<file path="src/rtl/instr_control_sequencer.sv">
// -----------------------------------------------------------------------------
// instr_control_sequencer
//
// Hard-wired control unit for the CPU datapath. Every instruction is fetched
// in three cycles (T0..T2), then executed in a sequence that starts at T3 and
// depends on the opcode field of the latched instruction register. All
// datapath strobes are Moore outputs decoded from the state register and the
// IR fields.
//
// Ports
//   clock      : system clock, rising-edge active
//   clear      : asynchronous active-low reset
//   stop       : while high, the sequencer parks in IDLE instead of fetching
//   ir         : instruction register contents, valid from T3 onward
//   reg_out    : one-hot general-register bus drive (bit n = Rnout)
//   reg_in     : one-hot general-register load (bit n = Rnin)
//   pc_out, pc_in, mar_in, mdr_in, mdr_out, ir_in, read : fetch-path strobes
//   y_in, zlow_in, zhigh_in, zlow_out, zhigh_out, hi_in, lo_in : ALU-path strobes
//   alu_op     : ALU opcode
//   run        : high unless the processor has executed halt
//   illegal    : one-cycle pulse in T3 for an unsupported opcode
// -----------------------------------------------------------------------------
module instr_control_sequencer #(
    parameter int              IR_W      = 32,
    parameter int              OP_W      = 5,
    parameter logic [OP_W-1:0] PC_INC_OP = 5'b11111
) (
    input  logic            clock,
    input  logic            clear,
    input  logic            stop,
    input  logic [IR_W-1:0] ir,
    output logic [15:0]     reg_out,
    output logic [15:0]     reg_in,
    output logic            pc_out,
    output logic            pc_in,
    output logic            mar_in,
    output logic            mdr_in,
    output logic            mdr_out,
    output logic            ir_in,
    output logic            read,
    output logic            y_in,
    output logic            zlow_in,
    output logic            zhigh_in,
    output logic            zlow_out,
    output logic            zhigh_out,
    output logic            hi_in,
    output logic            lo_in,
    output logic [OP_W-1:0] alu_op,
    output logic            run,
    output logic            illegal
);

    // Opcode encodings.
    localparam logic [OP_W-1:0] OP_ALU_FIRST = 5'b00011;  // add
    localparam logic [OP_W-1:0] OP_ALU_LAST  = 5'b01011;  // shl
    localparam logic [OP_W-1:0] OP_MUL       = 5'b01111;
    localparam logic [OP_W-1:0] OP_DIV       = 5'b10000;
    localparam logic [OP_W-1:0] OP_NEG       = 5'b10001;
    localparam logic [OP_W-1:0] OP_NOT       = 5'b10010;
    localparam logic [OP_W-1:0] OP_NOP       = 5'b11010;
    localparam logic [OP_W-1:0] OP_HALT      = 5'b11011;

    localparam logic [15:0] REG_ONE = 16'h0001;

    typedef enum logic [3:0] {
        S_RESET,
        S_IDLE,
        S_T0,
        S_T1,
        S_T2,
        S_T3,
        S_T4,
        S_T5,
        S_T6,
        S_HALT
    } state_t;

    // Execute-sequence families; members of a family share one strobe pattern.
    typedef enum logic [2:0] {
        CL_ALU3,
        CL_UNARY,
        CL_MULDIV,
        CL_NOP,
        CL_HALT,
        CL_ILLEGAL
    } op_class_t;

    state_t    state;
    state_t    next_state;
    state_t    fetch_entry;
    op_class_t op_class;

    // IR fields. Only the opcode and three register selectors are used;
    // the low bits (immediates for future instructions) are ignored.
    logic [OP_W-1:0] op;
    logic [3:0]      ra;
    logic [3:0]      rb;
    logic [3:0]      rc;
    logic            unused_ir_bits;

    assign op             = ir[IR_W-1 -: OP_W];
    assign ra             = ir[IR_W-OP_W-1 -: 4];
    assign rb             = ir[IR_W-OP_W-5 -: 4];
    assign rc             = ir[IR_W-OP_W-9 -: 4];
    assign unused_ir_bits = ^ir[IR_W-OP_W-13:0];

    function automatic op_class_t classify(input logic [OP_W-1:0] opcode);
        if (opcode >= OP_ALU_FIRST && opcode <= OP_ALU_LAST) begin
            return CL_ALU3;
        end
        unique case (opcode)
            OP_NEG, OP_NOT: return CL_UNARY;
            OP_MUL, OP_DIV: return CL_MULDIV;
            OP_NOP:         return CL_NOP;
            OP_HALT:        return CL_HALT;
            default:        return CL_ILLEGAL;
        endcase
    endfunction

    assign op_class = classify(op);

    // Every path back to fetch checks stop, so a raised stop parks the
    // sequencer between instructions and never inside one.
    assign fetch_entry = stop ? S_IDLE : S_T0;

    // -------------------------------------------------------------------------
    // State register
    // -------------------------------------------------------------------------
    always_ff @(posedge clock or negedge clear) begin
        if (!clear) begin
            state <= S_RESET;
        end else begin
            // NOTE: sequential state uses non-blocking assignment so every
            // flop samples pre-edge values regardless of block ordering.
            state <= next_state;
        end
    end

    // -------------------------------------------------------------------------
    // Next-state logic
    // -------------------------------------------------------------------------
    always_comb begin
        // NOTE: the default assignment first means any branch that omits
        // next_state holds the current value instead of inferring a latch.
        next_state = state;
        unique case (state)
            S_RESET: next_state = fetch_entry;
            S_IDLE:  next_state = stop ? S_IDLE : S_T0;
            S_T0:    next_state = S_T1;
            S_T1:    next_state = S_T2;
            S_T2:    next_state = S_T3;
            S_T3: begin
                unique case (op_class)
                    CL_ALU3, CL_UNARY, CL_MULDIV: next_state = S_T4;
                    CL_HALT:                      next_state = S_HALT;
                    default:                      next_state = fetch_entry;
                endcase
            end
            S_T4:    next_state = (op_class == CL_UNARY) ? fetch_entry : S_T5;
            S_T5:    next_state = (op_class == CL_MULDIV) ? S_T6 : fetch_entry;
            S_T6:    next_state = fetch_entry;
            S_HALT:  next_state = S_HALT;
            default: next_state = S_RESET;
        endcase
    end

    // -------------------------------------------------------------------------
    // Output decode (Moore: state register plus latched IR fields)
    // -------------------------------------------------------------------------
    always_comb begin
        reg_out   = '0;
        reg_in    = '0;
        pc_out    = 1'b0;
        pc_in     = 1'b0;
        mar_in    = 1'b0;
        mdr_in    = 1'b0;
        mdr_out   = 1'b0;
        ir_in     = 1'b0;
        read      = 1'b0;
        y_in      = 1'b0;
        zlow_in   = 1'b0;
        zhigh_in  = 1'b0;
        zlow_out  = 1'b0;
        zhigh_out = 1'b0;
        hi_in     = 1'b0;
        lo_in     = 1'b0;
        alu_op    = '0;
        run       = 1'b1;
        illegal   = 1'b0;

        unique case (state)
            // PC onto the bus, into MAR, and PC+1 into Z.
            S_T0: begin
                pc_out  = 1'b1;
                mar_in  = 1'b1;
                alu_op  = PC_INC_OP;
                zlow_in = 1'b1;
            end
            // Incremented PC back into PC while memory is read into MDR.
            S_T1: begin
                zlow_out = 1'b1;
                pc_in    = 1'b1;
                read     = 1'b1;
                mdr_in   = 1'b1;
            end
            S_T2: begin
                mdr_out = 1'b1;
                ir_in   = 1'b1;
            end
            S_T3: begin
                unique case (op_class)
                    CL_ALU3: begin
                        reg_out = REG_ONE << rb;
                        y_in    = 1'b1;
                    end
                    CL_UNARY: begin
                        reg_out = REG_ONE << rb;
                        alu_op  = op;
                        zlow_in = 1'b1;
                    end
                    CL_MULDIV: begin
                        reg_out = REG_ONE << ra;
                        y_in    = 1'b1;
                    end
                    CL_ILLEGAL: illegal = 1'b1;
                    default: ;  // nop and halt drive nothing in T3
                endcase
            end
            S_T4: begin
                unique case (op_class)
                    CL_ALU3: begin
                        reg_out = REG_ONE << rc;
                        alu_op  = op;
                        zlow_in = 1'b1;
                    end
                    CL_UNARY: begin
                        zlow_out = 1'b1;
                        reg_in   = REG_ONE << ra;
                    end
                    CL_MULDIV: begin
                        reg_out  = REG_ONE << rb;
                        alu_op   = op;
                        zlow_in  = 1'b1;
                        zhigh_in = 1'b1;
                    end
                    default: ;
                endcase
            end
            S_T5: begin
                unique case (op_class)
                    CL_ALU3: begin
                        zlow_out = 1'b1;
                        reg_in   = REG_ONE << ra;
                    end
                    CL_MULDIV: begin
                        zlow_out = 1'b1;
                        lo_in    = 1'b1;
                    end
                    default: ;
                endcase
            end
            S_T6: begin
                zhigh_out = 1'b1;
                hi_in     = 1'b1;
            end
            S_HALT:  run = 1'b0;
            default: ;  // RESET and IDLE drive nothing
        endcase
    end

endmodule

</file>
<file path="config.mk">
export PLATFORM = asap7
export DESIGN_NAME = instr_control_sequencer
export DESIGN_NICKNAME = d
export VERILOG_FILES = /design/src/rtl/instr_control_sequencer.sv
export SDC_FILE = /design/constraint.sdc
export NUM_CORES = 1
export LEC_CHECK = 0
export ABC_AREA = 0
export BUFFER_PORTS_ARGS = -buffer_cell BUFx4_ASAP7_75t_R
export CAP_MARGIN = 30
export CORE_ASPECT_RATIO = 1.1
export CORE_MARGIN = 2
export CORE_UTILIZATION = 47
export CORNER = TC
export DETAILED_ROUTE_END_ITERATION = 6
export PLACE_DENSITY_LB_ADDON = 0.15
export SLEW_MARGIN = 15
export SYNTH_ARGS = -nofsm -noshare
export SYNTH_HDL_FRONTEND = slang
export SYNTH_SLANG_ARGS = --single-unit
</file>
<file path="constraint.sdc">
# times in ps, capacitances in fF
create_clock -name clock -period 604 [get_ports clock]
set_clock_uncertainty 20 [all_clocks]
set_input_delay 181.2 -clock clock [delete_from_list [all_inputs] [get_ports clock]]
set_output_delay 181.2 -clock clock [all_outputs]
set_load 0.5 [all_outputs]
</file>
Word level (Yosys, flattened, before mapping)
Cells that the tools add are included.
{"block": "totals", "romBits": 0, "ramBits": 0, "reg_bits": 4, "latchBits": 0, "inputBits": 35, "memories": 0, "wordCells": 67}
{"block": "classes", "n_lt_le_gt_ge": 2, "mux": 33, "n_shift": 3, "n_div": 0, "mul": 0, "n_bitwise": 0, "n_eq_ne": 19, "addsub": 0, "n_reduce_logical": 9}
{"cell": "$pmux 16 s2", "n": 4}
{"cell": "$shl 1x4->16 const A", "n": 3}
{"cell": "$mux 16", "n": 2}
{"cell": "$pmux 4 s8", "n": 1}
{"cell": "$eq 5x5->1 const B", "n": 5}
{"cell": "$eq 4x3->1 const B", "n": 4}
{"cell": "$pmux 5 s3", "n": 1}
{"cell": "$mux 1", "n": 14}
{"cell": "$pmux 3 s4", "n": 1}
{"cell": "$mux 5", "n": 2}
{"cell": "$mux 3", "n": 3}
{"cell": "$eq 4x2->1 const B", "n": 2}
{"cell": "$eq 4x4->1 const B", "n": 2}
{"cell": "$pmux 4 s2", "n": 1}
{"cell": "$reduce_or 2->1", "n": 4}
{"cell": "$eq 3x3->1 const B", "n": 2}
{"cell": "$pmux 1 s3", "n": 2}
{"cell": "$reduce_or 3->1", "n": 2}
{"cell": "$eq 5x4->1 const B", "n": 1}
{"cell": "$ge 5x2->1 const B", "n": 1}
{"cell": "$le 5x4->1 const B", "n": 1}
{"cell": "$eq 4x1->1 const B", "n": 1}
{"cell": "$logic_not 4->1", "n": 1}
{"cell": "$mux 4", "n": 1}
{"cell": "5 further kinds", "n": 5}

Logic depth before layout (Yosys ltp)
Gate-level depths: netlist of the first run.
{"block": "logic_depth", "word_depth": 8, "ltp_mapped": 8, "ltp_nobuf": 6}

Worst setup path before layout of the first run
No wires, ideal clock.
{"block": "synth_path", "path_type": "input-to-output", "startpoint": "input ir[30]", "endpoint": "output reg_out[4]", "path_buffers": 2, "slack_ps": 25.6, "t_required_ps": 402.8, "stages": 8, "t_arrival_ps": 377.2, "cell_sequence": "BUFx4f -> AO21x1 -> AO21x1 -> NAND2x2 -> OA21x2 -> BUFx6f -> AO21x1 -> AO32x2"}
{"block": "synth_via", "elab_chain_len": 8, "word_cells_on_any_way": 21, "cone_classes": "order compare (2); eq/ne (8); mux (6); reduce/logical (5)"}
{"element": "start: declaration", "line_no": "31", "source": "input logic [IR_W-1:0] ir,"}
{"element": "$ge 5x2->1 (tied with other cells)", "line_no": "108", "source": "if (opcode >= OP_ALU_FIRST && opcode <= OP_ALU_LAST) begin"}
{"element": "$logic_and 1x1->1 / $reduce_or 2->1 (equally long branches)", "line_no": "108, 111"}
{"element": "$mux 1 / $pmux 3 s4 (equally long branches)", "line_no": "108, 111"}
{"element": "$mux 3 (*)", "line_no": "111", "source": "unique case (opcode)"}
{"element": "$eq 3x1->1 / $logic_not 3->1 (equally long branches)", "line_no": "211, 230"}
{"element": "$reduce_or 2->1 (no line)"}
{"element": "$pmux 16 s2", "line_no": "211", "source": "unique case (op_class)"}
{"element": "$pmux 16 s2 (*)", "line_no": "191", "source": "unique case (state)"}
{"element": "end: declaration", "line_no": "32", "source": "output logic [15:0] reg_out,"}
Every way passes the cells marked *; elsewhere a longest branch is shown, timed or not.

Final worst setup path of the first run
{"block": "layout_path", "startpoint": "input ir[27]", "endpoint": "output reg_out[11]"}
Same word-level chain as after synthesis.

==> results of run 1 <==
-- timing repair --
item,CTS,global route
setup buffers,8,0
cloned,3,0
pin swaps,10,6
gates resized for setup,20,22
setup endpoints to repair,37,22
-- metrics by stage --
stage	hold WS (ps)	util (%)	power, mW
after floorplan	90.76	-	0.07397
after global placement	96.24	70.87	0.09771
after detailed placement	96.35	70.87	0.09821
after CTS	96.21	75.11	0.1095
after global routing	100.5	77.65	0.1166
final	97.41	77.65	0.1113
-- cells in the mapped netlist (2+ instances only) --
cell type / instances
AND2x2: 24
AND3x1: 24
AO21x1: 18
AO32x1: 17
INVx1: 16
NOR2x1: 13
AND4x1: 12
BUFx2: 9
OA21x2: 9
AO32x2: 5
OR3x1: 5
BUFx6f: 4
DFFASRHQNx1: 4
AO221x1: 3
BUFx3: 3
OR2x2: 3
OR4x1: 3
OR4x2: 3
AOI21x1: 2
BUFx4f: 2
NAND2x1: 2
NAND2x2: 2
OAI21x1: 2
-- worst min path at each step --
stage / slack (ps) / start / to
2_1_floorplan: 91 / state[2] / state[3]
3_3_place_gp: 96 / state[2] / state[3]
3_5_place_dp: 96 / state[2] / state[3]
4_1_cts: 96 / state[2] / state[3]
5_1_grt: 100 / state[2] / state[3]
6_report: 97 / state[2] / state[3]
-- power by group through the flow --
stage               logic (mW)  registers, mW  clock network (mW)
detailed placement      0.0798         0.0184                   0
global placement        0.0793         0.0184                   0
finish                  0.0850         0.0184             0.00784
floorplan               0.0602         0.0138                   0
CTS                     0.0832         0.0183             0.00797
global route            0.0896         0.0187             0.00829
-- worst reg2reg max path, stage delays in order (launching register included) --
cell and delay (ps):
DFFASRHQNx1 78, INVx1 30, AND4x1 70, OA21x2 44, BUFx3 21, BUFx3 16
OR3x1 15, AO21x1 16
-- final cells by class --
cell class | count | area (um2) | area share [%]
Clock buffer | 3 | 0.2187 | 0.7123
Multi-Input combinational cell | 157 | 16.37 | 53.32
Tie cell | 4 | 0.1750 | 0.5698
Tap cell | 48 | 1.400 | 4.558
Timing Repair Buffer | 96 | 10.18 | 33.14
Inverter | 18 | 0.8456 | 2.754
Sequential cell | 4 | 1.516 | 4.938
-- cell families (layout without fill, tap and decap cells) --
group,Yosys count,after routing,share of synthesized area (%)
flip-flops,4,4,7.744
other,1,4,0.2234
buffers and inverters,37,117,13.63
AND/OR/NAND/NOR,94,95,44.60
XOR/XNOR,1,1,0.8935
AO/OA/AOI/OAI,59,61,32.91
-- placed cells by master (no fill, tap or decap), types with 3 or more instances in the layout --
| cell | n |
|---|---|
| AO32x2 | 5 |
| BUFx4f | 14 |
| TIEHIx1 | 4 |
| AND3x4 | 5 |
| NOR2x1 | 13 |
| BUFx3 | 24 |
| AND4x1 | 12 |
| OR4x2 | 3 |
| AO21x1 | 16 |
| AOI21x1 | 3 |
| OA21x2 | 10 |
| OR4x1 | 3 |
| BUFx2 | 3 |
| AO32x1 | 17 |
| AND3x1 | 18 |
| BUFx12f | 3 |
| AND2x2 | 24 |
| OR3x1 | 5 |
| NAND2x2 | 3 |
| INVx1 | 16 |
| BUFx4 | 54 |
| OR2x2 | 3 |
| DFFASRHQNx1 | 4 |
-- layer usage --
layer	vias to the layer above	track usage, %	routed length (um)
M7	-	0	0
M3	245	15.53	343
M6	0	0	0
M2	1211	13.56	194
M1	907	-	-
M5	0	2.561	43
M4	45	3.255	117
==> out/metrics.cfg, run 1 <==
[setup_path]
cp-start-kind=input pin
cp-end-kind=output pin
reg2reg_slack_ps=276
crit_type=input pin to output pin
crit_family=simple AND/OR/NAND/NOR gates
crit_start=ir[27]
slowest_delay_ps=61
r2r-end=state[1]
worstPathRequired_ps=403
cp_cell_sequence=BUFx12f, OR5x1, NAND2x2, AND3x2, AND4x1, OR3x1, BUFx4
crit_slowest_cell=OR5x1
worstSetupPathDepth=7
reg2reg_depth=7
timing.rr.start=state[2]
cp.buffers_inverters=2
cp_data_arrival_time_ps=402
worstPathMaxFanout=8
cp-endpoint=reg_out[11]

[grt]
grtUsageTotal_pct=7.224
grt_first_pass_wirelength_um=1035
grt_pass1_vias=2057
gr-total-overflow=0
grt_start_max_net_pins=14

[final_layout]
final_cells=330
layout-drive-gt1-share_pct=57.45
stdcell_area_um2=30.71
layout.nets=319
fillers=235
syn2layout_area_growth_pct=56.81
reg_top3=state x4
top_register=state
largest_register_ffs=4
antennaDiodeCount=0

[placement]
place_hpwl_um=538.7
place_ws_ps=-28.03
port_buffers=72
postPlaceCellArea_um2=28.02
dpl.cell_count=316
gp_congestion=0.5486

[synthesis]
ys_seq_elements=4
yosysTopAreaCell=AND2x2
synth-main-ff-cell=DFFASRHQNx1
syn_area_um2=19.58
async_flop_share_pct=100.0
syn_avg_cell_area_um2=0.09990
ys_warn_count=1
yosysUniqueCellTypes=34
yosys.area.top_type_share_pct=10.72
synthTopCellsByArea=AND2x2 (11%), AND3x1 (11%), AO32x1 (10%), AO21x1 (8.0%), DFFASRHQNx1 (7.7%)
yosysSeqAreaShare_pct=7.744
synth_cells=196

[cts]
clock_path_buffers=2
clkSlewWorstSetupHoldPaths_ps=9
clk_latency_ps=34
cts-htree-levels=1
cts_tree=done
cts_inserted_buffers=3
ctsHoldBuffers=0
root_buffer=BUFx2
clock-sinks=4

[sta]
layout_min_cycle_time_ps=603.3
worst_pin_slew_ps=89.74
drv_slew=0
clock.fmax_mhz=1658
rsz0062_at_grt=yes
maxSlewHeadroom_pct=71.96
setup_ws_ps=0.7228
fin_crit_sh_pct=99.88
finalHoldViolations=0
setup_viol=0
setup_tns_ps=0

[detailed_routing]
drc=0
dr.pass1.iters=4
drt_iter0_drc=76
vias=2408
antenna_left=0
wl_per_cell_um=2.115
avgViaCountPerCell=7.297
routed_wl_um=698

[power_and_ir_drop]
power_frac_seq_pct=16.5
ir_drop_mv=0.9042
p_leak_nw=37.02
combPwrFrac_pct=76.4
switching_share_pct=41.53
powerDensity_nw_per_um2=3624
pwr-share-clk_pct=7.0
p_int_mw=0.06503
switchingPower_mw=0.04621

[die]
rows=24
die_y_um=10.77
dieArea_um2=109.3
core_um2=39.54
initial_utilization_pct=49.52
fp.dieW_um=10.15
io_pins=88

[worst_hold_path]
worstHoldPathCells=2
hp-class=register to register

[flow_run]
maxCapViolCount=0

[status]
status=complete, no violations

Note: power is estimated with default switching activity, not from simulation.
==> run 2: changes to the inputs <==
Settings changed: BUFFER_PORTS_ARGS -buffer_cell BUFx4_ASAP7_75t_R to -buffer_cell BUFx2_ASAP7_75t_R.
==> run 2 against run 1 <==
First-iteration DRC count increased by 34%. Via count decreased by 5.8%. Die area unchanged. Utilization decreased by 7.8 points. Largest cell class unchanged. Critical path type unchanged. Hold slack got worse by 1.6 ps. Critical path depth increased by 1. Cell count decreased by 1.8%. Fmax decreased by 0.28%. Largest power group unchanged. Total power decreased by 10%. The flow now finishes with violations (negative setup slack).
==> out/metrics.cfg, run 2 (synthesized netlist as in run 1, its figures left out) <==
[cts]
cts_tree=done  ; unchanged
cts_inserted_buffers=3  ; unchanged
clk_latency_ps=34  ; about the same
clock-sinks=4  ; unchanged
root_buffer=BUFx2  ; unchanged
cts-htree-levels=1  ; unchanged
clkSlewWorstSetupHoldPaths_ps=9  ; about the same
clock_path_buffers=2  ; unchanged

[final_layout]
syn2layout_area_growth_pct=41.10  ; was 56.81%
layout-drive-gt1-share_pct=53.99  ; was 57.45%
fin_util_pct=69.87  ; was 77.65%
largest_register_ffs=4  ; unchanged
stdcell_area_um2=27.63  ; was 30.71 um2
final_cells=324  ; was 330
reg_top3=state x4  ; unchanged
layout.nets=313  ; was 319
top_register=state  ; unchanged
final_cell_mix=BUFx2 (63), BUFx3 (26), AND2x2 (24), AND3x1 (24), AO21x1 (18)  ; was BUFx4 (54), AND2x2 (24), BUFx3 (24)
final_common_cell=BUFx2  ; was BUFx4
antennaDiodeCount=0  ; unchanged
fillers=260  ; was 235

[die]
rows=24  ; unchanged
io_pins=88  ; unchanged
fp.dieW_um=10.15  ; unchanged
die_y_um=10.77  ; unchanged
initial_utilization_pct=49.52  ; unchanged
core_um2=39.54  ; unchanged
dieArea_um2=109.3  ; unchanged

[power_and_ir_drop]
ir_drop_mv=0.7925  ; was 0.9042 mV
powerDensity_nw_per_um2=3623  ; was 3624 nW/um2
power.total_mw=0.1001  ; was 0.1113 mW
p_leak_nw=29.69  ; was 37.02 nW

[detailed_routing]
routed_wl_um=642  ; was 698 um
antenna_left=0  ; unchanged
wl_m4_um=90  ; was 117 um
drt_iter0_drc=102  ; was 76
drc=0  ; unchanged
wl_per_cell_um=1.981  ; was 2.115 um
m3_length_um=308  ; was 343 um
avgViaCountPerCell=7.003  ; was 7.297
dr.pass1.iters=3  ; was 4
vias=2269  ; was 2,408
m2_length_um=200  ; was 194 um

[sta]
drv_slew=0  ; unchanged
setup_tns_ps=-1.283  ; was 0 ps
rsz0062_at_grt=yes  ; unchanged
layout_min_cycle_time_ps=605.0  ; was 603.3 ps
fin_crit_sh_pct=100.2  ; was 99.88%
setup_viol=2  ; was 0
finalHoldViolations=0  ; unchanged
setup_ws_ps=-0.9632  ; was 0.7228 ps
whs_ps=95.83  ; was 97.41 ps
worst_pin_slew_ps=90.24  ; was 89.74 ps
maxSlewHeadroom_pct=71.80  ; was 71.96%
clock.fmax_mhz=1653  ; was 1658 MHz

[status]
status=complete, but fails checks  ; was complete, no violations
violations=negative setup slack

[setup_path]
cp_data_arrival_time_ps=404  ; was 402 ps
worstPathMaxFanout=8  ; unchanged
worstPathRequired_ps=403  ; about the same
cp_cell_sequence=BUFx12f, BUFx6f, OR4x2, AOI21x1, OR2x2, AO32x1, AO32x2, BUFx3  ; was BUFx12f, OR5x1, NAND2x2, AND3x2, AND4x1, OR3x1, BUFx4
cp-end-kind=output pin  ; unchanged
slowest_delay_ps=49  ; was 61 ps
cp-start-kind=input pin  ; unchanged
crit_type=input pin to output pin  ; unchanged
crit_slowest_cell=OR4x2  ; was OR5x1

[placement]
place_hpwl_um=524.5  ; was 538.7 um
dpl.cell_count=316  ; unchanged
gp_congestion=0.5309  ; was 0.5486
postPlaceCellArea_um2=25.92  ; was 28.02 um2
port_buffers=72  ; unchanged
place_ws_ps=-18.95  ; was -28.03 ps

[grt]
gr-total-overflow=0  ; unchanged
grt_pass1_vias=2004  ; was 2,057
grt_start_max_net_pins=14  ; unchanged
grtUsageTotal_pct=6.837  ; was 7.224%
grt_first_pass_wirelength_um=980  ; was 1035 um

[flow_run]
maxCapViolCount=0  ; unchanged

[worst_hold_path]
hp-class=register to register  ; unchanged

run 2: cell count changes in the layout (fill, tap and decap cells not counted), sizes merged:
cell,previous run,this run
BUF,99,95
AOI21,3,2
NAND2,5,4
run 2: area by class of cell:
class / instances / area, um2 / share of cell area, %
Clock buffer: 3 / 0.2187 / 0.7916
Inverter: 18 / 0.8311 / 3.008
Multi-Input combinational cell: 155 / 15.53 / 56.20
Sequential cell: 4 / 1.516 / 5.488
Tap cell: 48 / 1.400 / 5.066
Tie cell: 4 / 0.1750 / 0.6332
Timing Repair Buffer: 92 / 7.961 / 28.81
run 2: path summary, 6_finish.rpt:
| check | end | startpoint | cells after the start | slack [ps] |
|---|---|---|---|---|
| min in group asynchronous | state[0] | clear | 1 | 119 |
| max in group asynchronous | state[1] | clear | 1 | 431 |
| max | reg_out[6] | ir[31] | 8 | -1 |
| min | state[3] | state[2] | 2 | 96 |
| min reg2reg | state[3] | state[2] | 2 | 96 |
| max reg2reg | state[1] | state[2] | 6 | 289 |
run 2: timing repair:
| action | 4_1_cts | 5_1_grt |
|---|---|---|
| pin swaps | 13 | 10 |
| endpoints found under the setup margin | 33 | 16 |
| gates cloned | 1 | 0 |
| setup buffers | 3 | 1 |
| hold buffers | 0 | 0 |
| endpoints found under the hold margin | 0 | 0 |
| resized for setup | 19 | 9 |
run 2: worst max-delay path: cells and delay by family:
| kind | cells | cell delay, ps |
|---|---|---|
| compound gates | 3 | 89 |
| simple gates | 2 | 85 |
| buf+inv | 3 | 46 |
run 2: power by group:
group | leakage [nW] | total [mW] | switching [mW] | internal [mW]
Clock | 0.205 | 0.00794 | 0.00296 | 0.00498
Combinational | 28.8 | 0.0737 | 0.0350 | 0.0387
Sequential | 0.658 | 0.0184 | 0.00681 | 0.0116
Total | 29.7 | 0.100 | 0.0448 | 0.0553
run 2: per-layer routing:
layer | global-route usage (%) | share of wire, % | vias to the layer above
M7 | 0 | 0 | -
M6 | 0 | 0 | 0
M5 | 2.639 | 6.7 | 0
M4 | 2.877 | 14 | 38
M3 | 14.17 | 48 | 194
M2 | 13.42 | 31 | 1144
M1 | - | - | 893
==> run 3: changes to the inputs <==
Settings changed: GPL_TIMING_DRIVEN from default to 0.
==> run 3 against run 2 <==
The flow still finishes with violations (negative setup slack). Total power increased by 9.2%. Hold slack barely moved. Critical endpoint unchanged. Cell count is 1.2% higher. Largest power group unchanged. Wire length decreased by 0.31%. Fmax decreased by 1.1%. Sequential power shrank 24%. Setup slack got worse by 7.0 ps. Highest routed layer unchanged.
==> out/metrics.cfg, run 3 (synthesized netlist as in run 1, its figures left out) <==
[cts]
clk_latency_ps=34  ; about the same
cts_tree=done  ; unchanged
clock-sinks=4  ; unchanged
clkSlewWorstSetupHoldPaths_ps=9  ; about the same
cts-htree-levels=1  ; unchanged
clock_path_buffers=2  ; unchanged
root_buffer=BUFx2  ; unchanged
cts_inserted_buffers=3  ; unchanged

[placement]
dpl.cell_count=314  ; was 316
port_buffers=67  ; was 72
gp_congestion=0.5319  ; was 0.5309
place_hpwl_um=510.7  ; was 524.5 um
place_ws_ps=-28.65  ; was -18.95 ps

[setup_path]
crit_start=ir[30]  ; was ir[31]
r2r-end=state[0]  ; was state[1]
crit_type=input pin to output pin  ; unchanged
timing.rr.start=state[2]  ; unchanged
cp-start-kind=input pin  ; unchanged
cp-end-kind=output pin  ; unchanged
cp_data_arrival_time_ps=411  ; was 404 ps
worstPathRequired_ps=403  ; about the same
cp-endpoint=reg_out[6]  ; unchanged
reg2reg_depth=7  ; was 6
worstPathMaxFanout=7  ; was 8
reg2reg_slack_ps=306  ; was 289 ps

[sta]
setup_viol=7  ; was 2
rsz0062_at_grt=yes  ; unchanged
setup_ws_ps=-7.977  ; was -0.9632 ps
drv_slew=0  ; unchanged
fin_crit_sh_pct=101.3  ; was 100.2%
worst_pin_slew_ps=58.41  ; was 90.24 ps
layout_min_cycle_time_ps=612.0  ; was 605.0 ps
finalHoldViolations=0  ; unchanged
maxSlewHeadroom_pct=81.75  ; was 71.80%
setup_tns_ps=-41.62  ; was -1.283 ps
clock.fmax_mhz=1634  ; was 1653 MHz

[detailed_routing]
avgViaCountPerCell=6.985  ; was 7.003
m2_length_um=202  ; was 200 um
routed_wl_um=640  ; was 642 um
wl_per_cell_um=1.951  ; was 1.981 um
vias=2291  ; was 2,269
antenna_left=0  ; unchanged
m3_length_um=311  ; was 308 um
top_layer_used=M5  ; unchanged
drc=0  ; unchanged
drt_iter0_drc=118  ; was 102
dr.pass1.iters=2  ; was 3
wl_m4_um=93  ; was 90 um

[grt]
grtUsageTotal_pct=6.877  ; was 6.837%
grt_start_max_net_pins=11  ; was 14
grt_first_pass_wirelength_um=985  ; was 980 um
grt_pass1_vias=2053  ; was 2,004
gr-total-overflow=0  ; unchanged

[die]
rows=24  ; unchanged
die_y_um=10.77  ; unchanged
dieArea_um2=109.3  ; unchanged
core_um2=39.54  ; unchanged
io_pins=88  ; unchanged
fp.dieW_um=10.15  ; unchanged
initial_utilization_pct=49.52  ; unchanged

[status]
violations=negative setup slack  ; unchanged
status=complete, but fails checks  ; unchanged

[final_layout]
layout-drive-gt1-share_pct=55.71  ; was 53.99%
final_common_cell=BUFx2  ; unchanged
syn2layout_area_growth_pct=44.68  ; was 41.10%
reg_top3=state x4  ; unchanged
final_cell_mix=BUFx2 (65), AND2x2 (24), AND3x1 (22), BUFx3 (22)  ; was BUFx2 (63), BUFx3 (26), AND2x2 (24), AND3x1 (24), AO21x1 (18)
largest_register_ffs=4  ; unchanged
top_register=state  ; unchanged
layout.nets=317  ; was 313
fillers=253  ; was 260
fin_util_pct=71.64  ; was 69.87%
antennaDiodeCount=0  ; unchanged
final_cells=328  ; was 324

[flow_run]
maxCapViolCount=0  ; unchanged

[power_and_ir_drop]
powerDensity_nw_per_um2=3859  ; was 3623 nW/um2
ir_drop_mv=0.8601  ; was 0.7925 mV
power.total_mw=0.1093  ; was 0.1001 mW
p_leak_nw=31.39  ; was 29.69 nW

[worst_hold_path]
hp-class=register to register  ; unchanged

-- run 3: how the worst min path moves through the flow --
| stage | cells after the start | slack, ps | endpoint | from |
|---|---|---|---|---|
| 4_1_cts | 2 | 96 | state[3] | state[2] |
| 3_3_place_gp | 2 | 96 | state[3] | state[2] |
| 6_report | 2 | 96 | state[3] | state[2] |
| 3_5_place_dp | 2 | 96 | state[3] | state[2] |
| 2_1_floorplan | 2 | 91 | state[3] | state[2] |
| 5_1_grt | 2 | 100 | state[3] | state[2] |
-- run 3: cell type report --
class / instances / area [um2] / share of cell area [%]
multi-input combinational: 155 / 15.60 / 55.07
timing repair buffer: 78 / 6.692 / 23.62
buffer: 18 / 1.895 / 6.691
sequential: 4 / 1.516 / 5.353
tap: 48 / 1.400 / 4.941
inverter: 18 / 0.8311 / 2.934
clock buffer: 3 / 0.2187 / 0.7720
tie: 4 / 0.1750 / 0.6176
-- run 3: timing repair --
item,in CTS,in global routing
resized for setup,26,8
hold buffers,0,0
setup endpoints to repair,34,21
cloned,2,0
endpoints found under the hold margin,0,0
setup buffers,8,2
pin swaps,14,7
-- run 3: power by group --
group,switching (mW),internal (mW)
Sequential,0.00228,0.0116
Clock,0.00294,0.00498
Combinational,0.0411,0.0464
-- run 3: through the flow --
stage / instance area (um2) / hold slack (ps)
floorplan: 19.71 / 90.76
global placement: 26.00 / 96.25
detailed placement: 26.00 / 96.34
CTS: 27.82 / 95.54
global route: 28.33 / 99.63
finish: 28.33 / 95.81
-- run 3: worst max-delay path, cell delays in order --
cell     delay (ps)
BUFx12f          13
BUFx12f          17
OR5x1            54
NAND2x2          30
OA21x2           34
BUFx6f           20
AO21x1           15
AO32x2           27
BUFx3            17
-- run 3: layer usage --
| metal | up-vias | GRT usage (%) |
|---|---|---|
| M6 | 0 | 0 |
| M7 | - | 0 |
| M5 | 0 | 2.057 |
| M2 | 1134 | 14.08 |
| M3 | 215 | 14.35 |
| M4 | 42 | 2.687 |
| M1 | 900 | - |
